### src/rtl/vga_timing_pkg.sv
// rtl/vga_timing_pkg.sv - phase encoding, XGA default timing and total-count helper for vga_timing_gen
package vga_timing_pkg;

  typedef enum logic [1:0] {
    PH_ACTIVE = 2'd0,
    PH_FRONT  = 2'd1,
    PH_SYNC   = 2'd2,
    PH_BACK   = 2'd3
  } phase_t;

  localparam int XGA_H_RES  = 1024;
  localparam int XGA_H_FP   = 24;
  localparam int XGA_H_SYNC = 136;
  localparam int XGA_H_BP   = 160;
  localparam int XGA_V_RES  = 768;
  localparam int XGA_V_FP   = 3;
  localparam int XGA_V_SYNC = 6;
  localparam int XGA_V_BP   = 29;

  function automatic int total_count(input int res, input int fp, input int sync_w, input int bp);
    return res + fp + sync_w + bp;
  endfunction

endpackage

### src/rtl/vga_axis_counter.sv
// rtl/vga_axis_counter.sv - one raster axis: position counter, ACTIVE/FRONT/SYNC/BACK phase FSM and sync output
module vga_axis_counter
  import vga_timing_pkg::*;
#(
  parameter int RES  = XGA_H_RES,
  parameter int FP   = XGA_H_FP,
  parameter int SYNC = XGA_H_SYNC,
  parameter int BP   = XGA_H_BP,
  parameter bit POL  = 1'b0,
  parameter int W    = 11
) (
  input  logic         clk,
  input  logic         rst_n,
  input  logic         step,
  output logic [W-1:0] count,
  output logic [1:0]   phase,
  output logic         sync,
  output logic         wrap
);

  localparam int TOTAL = total_count(RES, FP, SYNC, BP);
  localparam logic [W-1:0] LAST    = W'(TOTAL - 1);
  localparam logic [W-1:0] B_FRONT = W'(RES);
  localparam logic [W-1:0] B_SYNC  = W'(RES + FP);
  localparam logic [W-1:0] B_BACK  = W'(RES + FP + SYNC);

  phase_t       phase_q;
  phase_t       phase_nxt;
  logic [W-1:0] count_nxt;

  assign wrap  = (count == LAST);
  assign phase = phase_q;

  always_comb begin
    count_nxt = count;
    phase_nxt = phase_q;
    if (step) begin
      count_nxt = wrap ? '0 : count + W'(1);
      // Phase is decoded from the next count so sync lines up with the position it describes
      if (count_nxt == '0)          phase_nxt = PH_ACTIVE;
      else if (count_nxt == B_FRONT) phase_nxt = PH_FRONT;
      else if (count_nxt == B_SYNC)  phase_nxt = PH_SYNC;
      else if (count_nxt == B_BACK)  phase_nxt = PH_BACK;
    end
  end

  always_ff @(posedge clk or negedge rst_n) begin
    if (!rst_n) begin
      count   <= LAST;
      phase_q <= PH_BACK;
      sync    <= ~POL;
    end else begin
      count   <= count_nxt;
      phase_q <= phase_nxt;
      sync    <= (phase_nxt == PH_SYNC) ? POL : ~POL;
    end
  end

endmodule

### src/rtl/vga_timing_gen.sv
// rtl/vga_timing_gen.sv - raster timing controller; VGA_FRAME_CNT_EN adds the frame_cnt output
module vga_timing_gen
  import vga_timing_pkg::*;
#(
  parameter int H_RES  = XGA_H_RES,
  parameter int H_FP   = XGA_H_FP,
  parameter int H_SYNC = XGA_H_SYNC,
  parameter int H_BP   = XGA_H_BP,
  parameter int V_RES  = XGA_V_RES,
  parameter int V_FP   = XGA_V_FP,
  parameter int V_SYNC = XGA_V_SYNC,
  parameter int V_BP   = XGA_V_BP,
  parameter bit H_POL  = 1'b0,
  parameter bit V_POL  = 1'b0,
  parameter int H_DIM  = 11,
  parameter int V_DIM  = 10
) (
  input  logic           pix_clk,
  input  logic           rst_n,
  input  logic           en,
  output logic           hsync,
  output logic           vsync,
  output logic           disp_en,
  output logic [H_DIM:0] pos_x,
  output logic [V_DIM:0] pos_y,
  output logic           line_start,
  output logic           frame_start
`ifdef VGA_FRAME_CNT_EN
  ,
  output logic [7:0]     frame_cnt
`endif
);

  localparam int H_TOTAL = total_count(H_RES, H_FP, H_SYNC, H_BP);
  localparam int V_TOTAL = total_count(V_RES, V_FP, V_SYNC, V_BP);
  localparam logic [H_DIM:0] H_ACT_LAST = (H_DIM + 1)'(H_RES - 1);
  localparam logic [V_DIM:0] V_ACT_LAST = (V_DIM + 1)'(V_RES - 1);

  if (H_TOTAL > (1 << (H_DIM + 1)) || V_TOTAL > (1 << (V_DIM + 1)) ||
      H_FP < 1 || H_SYNC < 1 || H_BP < 1 || V_FP < 1 || V_SYNC < 1 || V_BP < 1) begin : g_cfg_check
    $error("vga_timing_gen: timing parameters do not fit the counters or a porch/sync is zero");
  end

  logic [1:0] h_phase;
  logic [1:0] v_phase;
  logic       h_wrap;
  logic       v_wrap;
  logic       v_step;
  logic       h_act_nxt;
  logic       v_act_nxt;

  assign v_step = en && h_wrap;

  vga_axis_counter #(
    .RES(H_RES), .FP(H_FP), .SYNC(H_SYNC), .BP(H_BP), .POL(H_POL), .W(H_DIM + 1)
  ) u_h (
    .clk(pix_clk), .rst_n(rst_n), .step(en),
    .count(pos_x), .phase(h_phase), .sync(hsync), .wrap(h_wrap)
  );

  vga_axis_counter #(
    .RES(V_RES), .FP(V_FP), .SYNC(V_SYNC), .BP(V_BP), .POL(V_POL), .W(V_DIM + 1)
  ) u_v (
    .clk(pix_clk), .rst_n(rst_n), .step(v_step),
    .count(pos_y), .phase(v_phase), .sync(vsync), .wrap(v_wrap)
  );

  // Activity of the next position, assuming the horizontal axis steps this cycle
  always_comb begin
    h_act_nxt = h_wrap || ((h_phase == PH_ACTIVE) && (pos_x != H_ACT_LAST));
    v_act_nxt = (v_phase == PH_ACTIVE);
    if (v_step) v_act_nxt = v_wrap || ((v_phase == PH_ACTIVE) && (pos_y != V_ACT_LAST));
  end

  always_ff @(posedge pix_clk or negedge rst_n) begin
    if (!rst_n) begin
      disp_en     <= 1'b0;
      line_start  <= 1'b0;
      frame_start <= 1'b0;
    end else if (en) begin
      disp_en     <= h_act_nxt && v_act_nxt;
      line_start  <= h_wrap;
      frame_start <= h_wrap && v_wrap;
    end
  end

`ifdef VGA_FRAME_CNT_EN
  always_ff @(posedge pix_clk or negedge rst_n) begin
    if (!rst_n)                    frame_cnt <= 8'd0;
    else if (en && h_wrap && v_wrap) frame_cnt <= frame_cnt + 8'd1;
  end
`endif

endmodule
### config.mk
export PLATFORM = ihp-sg13g2
export DESIGN_NAME = vga_timing_gen
export DESIGN_NICKNAME = d
export VERILOG_FILES = /design/src/rtl/vga_timing_pkg.sv /design/src/rtl/vga_axis_counter.sv /design/src/rtl/vga_timing_gen.sv
export SDC_FILE = /design/constraint.sdc
export NUM_CORES = 1
export LEC_CHECK = 0
export ABC_CLOCK_PERIOD_IN_PS = 2300
export BUFFER_PORTS_ARGS = -buffer_cell sg13g2_buf_4
export CAP_MARGIN = 20
export CORE_MARGIN = 22
export CORE_UTILIZATION = 40
export CTS_BUF_LIST = sg13g2_buf_8
export DETAILED_ROUTE_END_ITERATION = 10
export RECOVER_POWER = 50
export REMOVE_ABC_BUFFERS = 1
export SYNTH_ARGS = -nofsm -noshare
export SYNTH_HDL_FRONTEND = slang
export SYNTH_SLANG_ARGS = --single-unit
### constraint.sdc
create_clock -name pix_clk -period 2.3 [get_ports pix_clk]
set_input_delay 0.46 -clock pix_clk [delete_from_list [all_inputs] [get_ports pix_clk]]
set_output_delay 0.46 -clock pix_clk [all_outputs]
set_load 0.05 [all_outputs]
# Yosys cells after proc, flatten, opt, wreduce, memory -nomap -nowiden
# Index checks and enable logic that the tools add are counted.
# totals
register_bits,32
inputBits,3
word_cells,49
# op_classes
n_addsub,2
eq_ne,12
n_mux,15
n_reduce_logical,11
# op_table
operator,n
$eq A12 B11 Y1 const B,4
$eq A11 B10 Y1 const B,4
$mux W2,10
$add A12 B1 Y12 const B,1
$logic_not A12 Y1,1
$mux W12,1
$ne A12 B10 Y1 const B,1
$add A11 B1 Y11 const B,1
$logic_not A11 Y1,1
$mux W11,1
$ne A11 B10 Y1 const B,1
$logic_and A1 B1 Y1,5
$eq A2 B2 Y1 const B,2
$logic_not A2 Y1,2
$mux W1,3
$logic_or A1 B1 Y1,2

# Depth between registers and ports, before layout
# Gate-level depths: netlist of the first run.
# logic_depth
ltp_word,10
ltp_mapped,8

# Hierarchy
# A second synthesis of the first run with hierarchy kept.
# unflattened
cells_unflattened,214
hier_area_um2,3338.4
# modules_own_cells
module,instances,cells_each,area_each_um2,seq_area_each_um2
vga_axis_counter (u_h),1,95,1520.5,734.8
vga_axis_counter (u_v),1,92,1433.3,685.8
vga_timing_gen,1,27,384.6,147.0

# Least setup slack after synthesis of the first run
# No wires, ideal clock.
# synth_timing
path_kind,register -> register
start,register u_v.count[1]
end,register u_v.sync
t_arrival_ps,1316
slack_ps,845
path_stages_with_launch,8
path_buffers,1
period_less_slack_ps,1455
path_cell_list,dfrbpq_1 -> buf_16 -> nand4_1 -> nor3_2 -> xnor2_1 -> and4_1 -> a221oi_1 -> a221oi_1
# synth_via
elab_chain_len,10
word_cells_on_any_way,14
cone_classes,add/sub (1); eq/ne (5); mux (7); reduce/logical (1)
# synth_lines
element,line,source
"start, declared",vga_axis_counter.sv:15,"output logic [W-1:0] count,"
"start signal, assigned",vga_axis_counter.sv:53,count <= count_nxt;
$add A11 B1 Y11 or $eq A11 B10 Y1 (tied branches),"vga_axis_counter.sv:38, vga_axis_counter.sv:31",
$mux W11 (*),vga_axis_counter.sv:38,count_nxt = wrap ? '0 : count + W'(1);
$eq A11 B10 Y1,vga_axis_counter.sv:43,else if (count_nxt == B_BACK) phase_nxt = PH_BACK;
$mux W2,vga_axis_counter.sv:43,
$mux W2,vga_axis_counter.sv:42,else if (count_nxt == B_SYNC) phase_nxt = PH_SYNC;
$mux W2,vga_axis_counter.sv:41,else if (count_nxt == B_FRONT) phase_nxt = PH_FRONT;
$mux W2 (*),vga_axis_counter.sv:40,if (count_nxt == '0) phase_nxt = PH_ACTIVE;
$mux W2 (*),vga_axis_counter.sv:37,if (step) begin
$eq A2 B2 Y1 (*),vga_axis_counter.sv:55,sync <= (phase_nxt == PH_SYNC) ? POL : ~POL;
$mux W1 (*),vga_axis_counter.sv:55,
"end signal, assigned",vga_axis_counter.sv:51,sync <= ~POL;
"end signal, assigned",vga_axis_counter.sv:55,
"end, declared",vga_axis_counter.sv:17,"output logic sync,"
# Every way passes the cells marked *; elsewhere a longest branch is shown, timed or not.
# A chain may end at the register's enable or synchronous reset.

# Final worst setup path of the first run
# layout_timing
start,register u_h.count[7]
end,register u_v.sync
# layout_via
elab_chain_len,5
# layout_lines
element,line,source
"start, declared",vga_axis_counter.sv:15,
"start signal, assigned",vga_axis_counter.sv:53,
$eq A12 B11 Y1,vga_axis_counter.sv:31,assign wrap = (count == LAST);
$logic_and A1 B1 Y1,vga_timing_gen.sv:52,assign v_step = en && h_wrap;
$mux W2,vga_axis_counter.sv:37,
$eq A2 B2 Y1,vga_axis_counter.sv:55,
$mux W1,vga_axis_counter.sv:55,
# Every way passes these cells.

==> results.md, run 1 <==
Critical path:
- The critical path data arrival time is ~1.6 ns.
- The endpoint type of the worst setup path is a register.
- The endpoint identified for the worst register-to-register timing path is u_v.sync.
- The largest single stage delay on the critical path is about 0.24 ns.
- By startpoint and endpoint, the worst setup path is classified as reg2reg.
- The slack of the worst reg-to-reg path is 0.72 ns.
- The maximum fanout along the worst path is 7.
- The critical path runs through a total of 7 cells.
- The most critical setup path has its endpoint at u_v.sync.
- The slowest cell on the critical path is dfrbpq_1.
- The critical path starts at u_h.count[7].
- The worst register-to-register path begins at u_h.count[7].
- The kind of cell with the highest combined delay along the critical path is simple AND/OR/NAND/NOR gates.
- Data on the critical path is required at its endpoint by about 2.3 ns.
- The worst reg2reg path depth is 7.
- The startpoint type of the worst setup path is a register.
- The number of buffer and inverter stages on the critical path is 1.
- Traced cell by cell, the critical path runs through nor4_1, and2_1, and2_1, buf_1, nand3_1, a221oi_1, a221oi_1.

Floorplan:
- The floorplan step defined a die boundary enclosing between 15000 and 20000 sq um.
- The chip height is 133 um.
- The effective utilization at floorplan is 0.412.
- From left edge to right edge, the die measures ~130 um.
- The well tap count is 0.
- In this run the count of I/O pins placed on the die edge is 31.
- The core region is 7720 sq um.
- The standard-cell row count is 23.

Synth:
- The flip-flop and latch count after synthesis is 32.
- The share of the Yosys chip area taken by registers is 0.493.
- The cell area that synthesis handed to floorplanning was between 3000 and 4000 sq um.
- The most used flip-flop cell after synthesis is dfrbpq_1.
- In the post-synthesis netlist, the biggest area contributors are dfrbpq_1, xnor2_1, o21ai_1, inv_1, nand2_1.
- The count of unique library cells instantiated by Yosys is 26.
- The cell count after synthesis came out at between 150 and 200.
- After synthesis, the mean cell area works out to about 17 sq um.
- The Yosys warning count is 1.
- The share of synthesized area in the top cell type comes to 0.493.
- The largest area contributor in the synthesized netlist is dfrbpq_1.

Timing:
- In this run the tightest slew margin relative to its limit is 0.872.
- The number of max-fanout violations in the final report is 0.
- Between clock sinks in the finished design, the worst skew comes to approximately 0.0026 ns.
- The hold violation total from the final report is 0.
- At the pin with the least slew margin, the transition time is 0.321 ns.
- The final max-slew violation count is 0.
- After routing, the total negative slack on setup checks comes to 0 ns.
- Setup repair after global routing left no endpoint under its margin.
- Setup violations remaining at the end of the flow were counted as 0.
- Dividing the final minimum period by the clock period gives 0.687.
- For the finished layout, the period the worst path requires is approximately 1.6 ns.
- Final hold analysis gives a worst-case slack of just under 0.3 ns.
- The maximum clock frequency is approximately 0.63 GHz.

Route:
- After detailed routing, the number of remaining DRC violations is 0.
- The first routing iteration left 68 violations.
- Summed over all nets, wire length on Metal3 after detailed routing comes to 2270 um.
- The post-route antenna net violation count is 0.
- Dividing the detail-routed wire length by the instance count gives between 20 and 25 um.
- In the routed layout, each cell is associated on average with a via count of between 6 and 7.
- The pre-antenna-repair detailed-routing pass consisted of 4 iterations.
- The detailed router placed around 1400 vias in this run.
- The total Metal4 wirelength after detailed routing is a little under 100 um.
- Wires add up to 5560 um.
- After detailed routing, the wire length on Metal2 is around 3200 um.

Placed design:
- The routability congestion estimate is between 0.4 and 0.5.
- The HPWL after detailed placement is 4340 um.
- Once placement completed, the tool counted placed cells totaling ~220.
- The placement-stage cell area is between 3000 and 4000 sq um.
- The count of input and output buffers is 30.

Cells and area:
- Summing all multi-input logic gate instances after layout gives around 1400 sq um.
- Compared with the post-synthesis result, the final layout area differs by 13.4%.
- After the last flow step, the layout net total stands at ~240.
- The number of fill cells is around 470.
- The area taken by flip-flops and latches is ~1600 sq um.
- The fraction of final layout cells sized beyond drive strength 1 is 0.0948.
- The diode insertion count for antenna repair is 0.
- The number of standard cells in the layout, taps in and fillers out is roughly 230.
- The final instance area is 3600 sq um.

Global route:
- The initial antenna violation count came to 0.
- The number of global-route vias before repair was 1428.
- The total global routing track utilization is 0.0459.
- Entering global routing, the biggest net connects 9 pins.
- The leftover overflow at the end of global routing is 0.
- The first global-routing pass estimated 8890 um of wire.

Worst hold path:
- The type of the worst min-delay path is reg2reg.

Outcome:
- The flow ran to the end, and the final reports show no timing, DRC or antenna violations.

CTS:
- The clock tree from TritonCTS is done.
- The clock latency on the worst-skew pair is 0.17 ns.
- The number of buffers added by the clock tree synthesis step is 9.
- The buffers inserted during post-CTS setup optimization is 0.
- After clock tree synthesis, the repair step resized 0 gates.
- The deepest level of the CTS H-tree is 3.
- The clock root buffer is buf_8.
- The clock net in this run drives a total of 32 sinks.
- Clock-pin slew was measured on the worst setup and hold paths at about 0.03 ns.
- The number of hold buffers added after cts is 0.
- The maximum clock path buffer count is 2.

Pwr:
- The static leakage power is about 270 nW.
- The total power consumption of the routed design is about 1.7 mW.
- The power per unit of standard cell area is between 400 and 500 nW/um^2.
- The largest vdd supply drop is 0.00689 V.

Run:
- Max-cap violations in this run came to 0.
[cell usage in the layout (no fill, tap or decap)]
| cell | netlist | final |
|---|---|---|
| a221oi_1 | 2 | 2 |
| a21o_1 | 7 | 7 |
| buf_1 | 2 | 27 |
| a22oi_1 | 2 | 2 |
| nand2_1 | 15 | 15 |
| or2_1 | 1 | 1 |
| buf_4 | 0 | 11 |
| xor2_1 | 6 | 6 |
| xnor2_1 | 11 | 11 |
| nor2_1 | 14 | 14 |
| nor4_2 | 2 | 1 |
| inv_1 | 20 | 20 |
| nand4_1 | 6 | 6 |
| dfrbpq_1 | 32 | 32 |
| nor2b_1 | 2 | 2 |
| nor4_1 | 7 | 8 |
| nand2b_1 | 7 | 7 |
| nand3_1 | 12 | 12 |
| and4_1 | 3 | 3 |
| buf_8 | 3 | 9 |
| a21oi_1 | 6 | 6 |
| and2_1 | 3 | 3 |
| and3_1 | 3 | 3 |
| o21ai_1 | 13 | 13 |
| nor3_1 | 10 | 10 |
| nor3_2 | 1 | 1 |
[through the flow]
step                       util  setup WS (ns)
after detailed placement  0.459          0.691
after CTS                 0.486          0.761
after floorplan               -          0.865
final                     0.467          0.720
after global routing      0.467          0.589
after global placement    0.459          0.758
[worst min-delay path, cell delays in order, from the launching register on]
cell and delay, ns:
dfrbpq_1 0.18, nand2_1 0.04, o21ai_1 0.04
[state kept, by name, indices dropped and copies added (netlist names)]
name	count
u_v.count	11
frame_start	1
u_h.count	12
u_v.phase	2
disp_en	1
u_h.phase	2
u_h.sync	1
line_start	1
u_v.sync	1
[layer usage]
| layer | vias to the layer above | global-route usage | share of wire |
|---|---|---|---|
| Metal1 | 770 | - | - |
| Metal2 | 632 | 0.121 | 0.57 |
| Metal3 | 19 | 0.0688 | 0.41 |
| Metal4 | 0 | 0 | 0.018 |
| Metal5 | - | 0 | 0 |
[synth_stat cells, types with 7 or more instances]
cell type / count
nand2b_1: 7
nand3_1: 12
o21ai_1: 13
nand2_1: 15
inv_1: 20
a21o_1: 7
xnor2_1: 11
dfrbpq_1: 32
nor2_1: 14
nor3_1: 10
nor4_1: 7
[layout make-up]
cell class,instances,share of cell area
Clock buffer,9,0.0589
Timing Repair Buffer,38,0.0987
Inverter,20,0.0302
Multi-Input combinational cell,133,0.377
Sequential cell,32,0.435
[logic make-up after synthesis]
kind of cell	count (synthesis)	share of synthesized area
xor+xnor	17	0.0777
flops	32	0.493
simple gates	86	0.255
compound gates	30	0.0982
buf+inv	26	0.0754
[worst min path at each step]
stage	startpoint	endpoint	depth (start not counted)
6_report	frame_start	frame_start	2
5_1_grt	line_start	line_start	1
4_1_cts	frame_start	frame_start	2
3_5_place_dp	frame_start	frame_start	2
3_3_place_gp	frame_start	frame_start	2
2_1_floorplan	u_h.phase[1]	u_h.phase[1]	2
[where the power goes]
group	internal (mW)	switching [mW]
Combinational	0.104	0.220
Sequential	0.863	0.0594
Clock	0.286	0.146
Note: power is estimated with default switching activity, not from simulation.
==> run 2: changes to the inputs <==
--- a/config.mk
+++ b/config.mk
@@ -5,7 +5,7 @@
 export SDC_FILE = /design/constraint.sdc
 export NUM_CORES = 1
 export LEC_CHECK = 0
-export ABC_CLOCK_PERIOD_IN_PS = 2300
+export ABC_CLOCK_PERIOD_IN_PS = 1400
 export BUFFER_PORTS_ARGS = -buffer_cell sg13g2_buf_4
 export CAP_MARGIN = 20
 export CORE_MARGIN = 22
==> constraint.sdc (replaced) <==
create_clock -name pix_clk -period 1.4 [get_ports pix_clk]
set_input_delay 0.28 -clock pix_clk [delete_from_list [all_inputs] [get_ports pix_clk]]
set_output_delay 0.28 -clock pix_clk [all_outputs]
set_load 0.05 [all_outputs]
==> run 2 against run 1 <==
Against the previous run:
- largest power group unchanged
- routed wire length grew 3.2%
- worst hold slack got worse by 0.021 ns
- final cell count rose by 8.2%
- critical path type unchanged
- largest cell class unchanged
- sequential power increased by 61%
==> results.md, run 2 (synthesis results as in run 1) <==
Outcome:
- The flow ran to the end, and the final reports show no timing, DRC or antenna violations.

Pwr:
- The cell internal power dissipation came to 2.11 mW (+68%).
- The static leakage power was 260 nW (-4.8%).
- The switching power is 0.714 mW (+68%).
- The share of total power in the clock network is 0.253 (-0.004).
- The largest vdd supply drop is 0.00395 V (-43%).
- The part of the total power dissipated in combinational logic is 0.220 (+0.027).
- The sequential group share of total power was 0.526 (-0.024).
- The power per unit of standard cell area is 738 nW/um^2 (+59%).
- The net switching share of the total power came to 0.253 (-0.000276).

Timing:
- The clock skew is 0.00709 ns (+0.00444 ns).
- The final worst setup slack is 0.112 ns (-0.608 ns).
- The maximum clock frequency is 0.776 GHz (+23%).
- The smallest hold slack was 0.272 ns (-0.0210 ns).
- The hold violation total from the final report is 0 (unchanged).
- The number of max-fanout violations in the final report was 0 (unchanged).
- The slew at the pin with the worst max-slew slack is 0.239 ns (-0.0813 ns).
- Setup repair after global routing left no endpoint under its margin.
- The final max-slew violation count is 0 (unchanged).
- The final critical path time including I/O delays and setup is 1.29 ns (-0.292 ns).
- The number of endpoints failing setup at the final stage is 0 (unchanged).
- The final critical-path share of the clock period came to 0.920 (+0.233).
- The headroom to the max-slew limit is 0.905 (+0.0324).

Global route:
- The first-pass GRT wire length is 9420 um (+6.0%).
- The leftover overflow at the end of global routing is 0 (unchanged).
- The total global routing track utilization came to 0.0476 (+0.00172).
- The initial antenna violation count is 0 (unchanged).
- The number of global-route vias before repair is 1543 (+8.1%).
- The largest net degree at the start of global routing is 9 (unchanged).

Cells and area:
- The fraction of final layout cells sized beyond drive strength 1 is 0.139 (+0.0446).
- The number of nets in the final layout came to 256 (+8.0%).
- The largest registers in the layout are u_h.count (12), u_v.count (11).
- In the layout the commonest cells are buf_1, dfrbpq_1, inv_1, buf_4, nand2_1.
- The number of fill cells came to 472 (-0.21%).
- The number of flip-flops under the largest register name is 12 (unchanged).
- Ranked by flip-flop count, first place goes to u_h.count.
- From synthesis to final layout, the design area changed by 20.3%.
- The diode insertion count for antenna repair is 0 (unchanged).
- Leaving out fill and tap cells, the most frequent cell in the layout is buf_1.

Route:
- The routed length on Metal3 is 2340 um (+2.9%).
- The number of design-rule violations left by the first detailed-router iteration was 58 (-15%).
- The total vias in the final route is 1450 (+2.0%).
- The routed wire length was 5740 um (+3.2%).
- The number of search-and-repair iterations in the first detailed-routing pass is 4 (unchanged).
- The post-route antenna net violation count is 0 (unchanged).
- The routed length per placed instance was 22.8 um (-4.6%).
- The ratio of routed vias to standard cells is 5.78 (-5.7%).
- The DRC violations left is 0 (unchanged).
- The Metal2 layer wirelength in the final routing was 3340 um (+5.0%).
- The total Metal4 wirelength after detailed routing is 54 um (-45%).

Placed design:
- The routability congestion estimate is 0.478 (+0.13%).
- The worst-case setup slack after placement is 0.0650 ns (-0.626 ns).
- The estimated wirelength of the detail-placed design is 4530 um (+4.4%).
- The count of input and output buffers came to 30 (unchanged).

Critical path:
- The critical path starts at u_h.count[0].
- In this run the critical register-to-register path is launched from u_h.count[0].
- The endpoint identified for the worst register-to-register timing path is u_v.count[7].
- The slack of the worst reg-to-reg path is 0.11 ns (-0.61 ns).
- The critical path ends at u_v.count[7].
- The critical path data arrival time is 1.33 ns (-0.28 ns).
- The worst reg2reg path depth is 7 (unchanged).
- The required time of the critical path is 1.44 ns (-0.89 ns).
- STA classifies the critical path endpoint as a register.
- The maximum fanout along the worst path was 8 (+1).
- The critical path in this run is classified as reg2reg.
- The worst setup path is launched from a register.

Floorplan:
- The horizontal extent of the die was 133 um (unchanged).
- The well tap count is 0 (unchanged).
- The floorplan die area is 17700 sq um (unchanged).
- The chip height is 133 um (unchanged).
- The area of the core is 7720 sq um (unchanged).
- The standard-cell row count is 23 (unchanged).
- The number of top-level design ports is 31 (unchanged).
- The effective utilization at floorplan is 0.412 (unchanged).

Worst hold path:
- The type of the worst min-delay path is in2reg.

CTS:
- The maximum clock path buffer count was 2 (unchanged).
- The buffers inserted during post-CTS setup optimization is 0 (unchanged).
- The clock-pin slew on the worst setup and hold paths came to 0.02 ns (about the same).
- The clock latency on the worst-skew pair is 0.17 ns (about the same).
- TritonCTS built the clock tree.
- The deepest level of the CTS H-tree is 3 (unchanged).
- The tree is rooted in a buf_8.
- The sink count of the clock tree is 32 (unchanged).
- The number of hold buffers added after cts was 0 (unchanged).
- The number of buffers added by the clock tree synthesis step came to 9 (unchanged).

Run:
- The max-capacitance violation count is 0 (unchanged).
-- run 2: cell types whose count changed in the layout (fill, tap and decap cells not counted), sizes merged --
cell,previous run,this run
buf,47,66
-- run 2: timing repair --
item | CTS | global route
endpoints found under the setup margin | 0 | 4
resized for setup | 0 | 4
hold endpoints to repair | 0 | 0
-- run 2: worst min path at each step --
stage | end | from | depth (start not counted)
after global placement | frame_start | frame_start | 2
final | u_h.count[0] | en | 2
after detailed placement | frame_start | frame_start | 2
after global routing | u_h.count[0] | en | 2
after CTS | u_h.count[0] | en | 2
after floorplan | u_h.phase[1] | u_h.phase[1] | 2
-- run 2: stage by stage --
stage | util | cells | power (mW) | setup TNS, ns | area [sq um]
2_1_floorplan | - | 185 | 1.90 | -0.0348 | 3050
3_3_place_gp | 0.477 | 242 | 2.15 | 0 | 3680
3_5_place_dp | 0.477 | 242 | 2.15 | 0 | 3680
4_1_cts | 0.504 | 251 | 2.88 | 0 | 3890
5_1_grt | 0.495 | 251 | 2.93 | 0 | 3820
6_report | 0.495 | 251 | 2.82 | 0 | 3820
-- run 2: cell type report --
cell class | instances | area, sq um | area share
sequential | 32 | 1570 | 0.410
inverter | 20 | 109 | 0.0285
clock buffer | 9 | 212 | 0.0556
timing repair buffer | 57 | 561 | 0.147
multi-input combinational | 133 | 1370 | 0.359
-- run 2: worst max-delay path: stages (launching register included) --
cell and delay, ns:
dfrbpq_1 0.21, nor4_2 0.17, and3_2 0.20, and2_1 0.11
buf_4 0.12, nand3_1 0.13, nor2_1 0.10, xor2_1 0.11
-- run 2: power by group through the flow --
| stage | logic (mW) | clock network, mW | registers [mW] |
|---|---|---|---|
| 3_3_place_gp | 0.656 | 0 | 1.49 |
| 6_report | 0.621 | 0.715 | 1.48 |
| 5_1_grt | 0.676 | 0.758 | 1.50 |
| 4_1_cts | 0.659 | 0.732 | 1.49 |
| 3_5_place_dp | 0.657 | 0 | 1.50 |
| 2_1_floorplan | 0.359 | 0 | 1.54 |
-- run 2: per-layer routing --
layer	part of all wire	global-route usage
Metal5	0	0
Metal2	0.58	0.127
Metal3	0.41	0.0704
Metal4	0.0094	0
==> run 3: changes to the inputs <==
--- a/config.mk
+++ b/config.mk
@@ -9,9 +9,10 @@
 export BUFFER_PORTS_ARGS = -buffer_cell sg13g2_buf_4
 export CAP_MARGIN = 20
 export CORE_MARGIN = 22
-export CORE_UTILIZATION = 40
-export CTS_BUF_LIST = sg13g2_buf_8
+export CORE_UTILIZATION = 52
+export CTS_BUF_LIST = sg13g2_buf_4 sg13g2_buf_8
 export DETAILED_ROUTE_END_ITERATION = 10
+export PLACE_DENSITY = 0.79
 export RECOVER_POWER = 50
 export REMOVE_ABC_BUFFERS = 1
 export SYNTH_ARGS = -nofsm -noshare
==> run 3 against run 2 <==
Against the previous run:
- via count is 4.8% higher
- critical path depth stayed put
- sequential power hardly changed
- global-route usage is 0.85 points higher
- worst hold slack worse by 0.046 ns
==> results.md, run 3 (synthesis results as in run 1) <==
Critical path:
- The critical path is of the reg2reg type.
- The required time of the critical path is 1.49 ns (+0.05 ns).
- The endpoint type of the worst setup path is a register.
- The maximum fanout along the worst path is 6 (-2).
- The biggest cell delay along the critical path is 0.20 ns (about the same).
- The slowest cell on the critical path is nor4_2.
- The cell family contributing the most delay on the critical path is simple AND/OR/NAND/NOR gates.
- The startpoint type of the worst setup path is a register.
- The number of buffer and inverter stages on the critical path came to 1 (unchanged).
- The critical path data arrival time was 1.42 ns (+0.09 ns).
- Walking the worst path, the cells encountered are nor4_2, and3_2, and2_1, buf_2, nand2_1, nor3_1, xor2_1.

Route:
- The number of design-rule violations left by the first detailed-router iteration is 66 (+14%).
- The ratio of routed vias to standard cells is 5.98 (+3.5%).
- The total Metal4 wirelength after detailed routing came to 144 um (+170%).
- The DRC violations left is 0 (unchanged).
- The number of search-and-repair iterations in the first detailed-routing pass is 4 (unchanged).
- The routed wire length came to 5630 um (-1.8%).
- The routed length on Metal3 is 2380 um (+1.9%).
- The post-route antenna net violation count is 0 (unchanged).
- The total vias in the final route was 1519 (+4.8%).
- The Metal2 layer wirelength in the final routing is 3100 um (-7.1%).
- The routed length per placed instance was 22.2 um (-3.0%).

Global route:
- The largest net degree at the start of global routing is 9 (unchanged).
- The initial antenna violation count is 0 (unchanged).
- The first-pass GRT wire length came to 9050 um (-4.0%).
- The total global routing track utilization came to 0.0561 (+0.00850).
- The leftover overflow at the end of global routing is 0 (unchanged).
- The number of global-route vias before repair is 1526 (-1.1%).

Floorplan:
- The horizontal extent of the die is 122 um (-8.2%).
- The well tap count is 0 (unchanged).
- The floorplan die area was 14900 sq um (-16%).
- The number of top-level design ports came to 31 (unchanged).
- The effective utilization at floorplan was 0.540 (+0.129).
- The standard-cell row count is 20 (-13%).
- The chip height is 122 um (-8.2%).
- The area of the core is 5880 sq um (-24%).

CTS:
- The deepest level of the CTS H-tree is 3 (unchanged).
- The maximum clock path buffer count is 2 (unchanged).
- The sink count of the clock tree is 32 (unchanged).
- The clock-pin slew on the worst setup and hold paths is 0.04 ns (+0.02 ns).
- The number of buffers added by the clock tree synthesis step came to 9 (unchanged).
- The clock root buffer is buf_4.
- The clock latency on the worst-skew pair is 0.21 ns (+0.04 ns).
- The clock tree from TritonCTS is done.

Timing:
- The clock skew is 0.00234 ns (-0.00475 ns).
- The final critical-path share of the clock period was 0.951 (+0.0315).
- The total negative setup slack is 0 ns (unchanged).
- The final critical path time including I/O delays and setup was 1.33 ns (+0.0441 ns).
- The number of max-fanout violations in the final report is 0 (unchanged).
- The smallest hold slack is 0.226 ns (-0.0464 ns).
- The final max-slew violation count was 0 (unchanged).
- The number of endpoints failing setup at the final stage was 0 (unchanged).
- The hold violation total from the final report is 0 (unchanged).
- The final worst setup slack is 0.0680 ns (-0.0441 ns).
- The slew at the pin with the worst max-slew slack is 0.239 ns (-0.000254 ns).
- The headroom to the max-slew limit came to 0.905 (about the same).
- The maximum clock frequency is 0.751 GHz (-3.3%).

Pwr:
- The switching power came to 0.684 mW (-4.2%).
- The static leakage power came to 151 nW (-42%).
- The part of the total power dissipated in combinational logic is 0.247 (+0.027).
- The power per unit of standard cell area is 679 nW/um^2 (-8.0%).
- The largest vdd supply drop was 0.00906 V (+130%).
- The sequential group share of total power is 0.581 (+0.055).
- The share of total power in the clock network was 0.171 (-0.082).
- The net switching share of the total power was 0.268 (+0.0147).
- The cell internal power dissipation is 1.87 mW (-11%).

Run:
- The max-capacitance violation count came to 0 (unchanged).

Cells and area:
- The multi-input gate area in the final layout is 1370 sq um (-0.13%).
- The fraction of final layout cells sized beyond drive strength 1 is 0.134 (-0.00558).
- The number of flip-flops under the largest register name is 12 (unchanged).
- The diode insertion count for antenna repair came to 0 (unchanged).
- Leaving out fill and tap cells, the most frequent cell in the layout is buf_1.
- The layout overhead on the synthesized area is 18.3%.
- In the final layout, the registers with the most flip-flops are u_h.count (12), u_v.count (11).
- The number of nets in the final layout came to 259 (+1.2%).
- The register name with the most flops is u_h.count.
- The final instance area was 3760 sq um (-1.6%).
- The top cell types in the final layout, fill and taps aside, are buf_1, dfrbpq_1, buf_4.
- The number of fill cells is 305 (-35%).
- The area taken by flip-flops and latches is 1570 sq um (unchanged).

Placed design:
- The placement-stage cell area is 3670 sq um (-0.35%).
- The worst-case setup slack after placement was 0.0527 ns (-0.0123 ns).
- The routability congestion estimate is 0.484 (+1.3%).
- The count of input and output buffers is 30 (unchanged).
- The estimated wirelength of the detail-placed design is 4400 um (-3.1%).

Worst hold path:
- The path class of the tightest hold or removal check is in2reg.

Outcome:
- The flow ran to the end, and the final reports show no timing, DRC or antenna violations.
==> run 3: per-stage QoR <==
| stage | cells | util | total power, mW |
|---|---|---|---|
| 2_1_floorplan | 185 | - | 1.90 |
| 3_3_place_gp | 240 | 0.624 | 2.15 |
| 3_5_place_dp | 240 | 0.624 | 2.16 |
| 4_1_cts | 249 | 0.646 | 2.60 |
| 5_1_grt | 254 | 0.640 | 2.67 |
| 6_report | 254 | 0.640 | 2.55 |
==> run 3: worst reg2reg max path, stage by stage (launching register included) <==
cell and delay [ns]:
dfrbpq_1 0.18, nor4_2 0.20, and3_2 0.19, and2_1 0.13, buf_2 0.14, nand2_1 0.11
nor3_1 0.12, xor2_1 0.12
==> run 3: what timing repair did <==
action                     CTS  global route
resized for setup            0             1
setup buffers                0             5
setup endpoints to repair    0             4
hold buffers                 0             0
==> run 3: layout make-up <==
class	count	share of cell area
Sequential cell	32	0.417
Multi-Input combinational cell	133	0.364
Timing Repair Buffer	60	0.155
Clock buffer	9	0.0347
Inverter	20	0.0290
==> run 3: per-layer routing <==
layer / global-route usage / up-vias / part of all wire
Metal3: 0.0834 / 38 / 0.42
Metal4: 0 / 0 / 0.026
Metal2: 0.149 / 665 / 0.55
Metal1: - / 816 / -
Metal5: 0 / - / 0
==> run 3: worst paths after layout <==
path,start,to,slack [ns],cells after the start
worst max register to register,u_h.count[0],u_v.count[10],0.07,7
min in group asynchronous,rst_n,u_h.count[9],0.32,1
worst max-delay path,u_h.count[0],u_v.count[10],0.07,7
worst min register to register,frame_start,frame_start,0.31,2
worst min-delay path,en,u_h.count[0],0.23,2
max in group asynchronous,rst_n,u_v.count[0],0.54,3
==> run 3: power by group through the flow <==
stage          combinational [mW]  clock (mW)  sequential (mW)
5_1_grt                     0.683       0.486             1.50
2_1_floorplan               0.359           0             1.54
6_report                    0.631       0.438             1.48
3_5_place_dp                0.656           0             1.50
4_1_cts                     0.663       0.449             1.49
3_3_place_gp                0.651           0             1.50
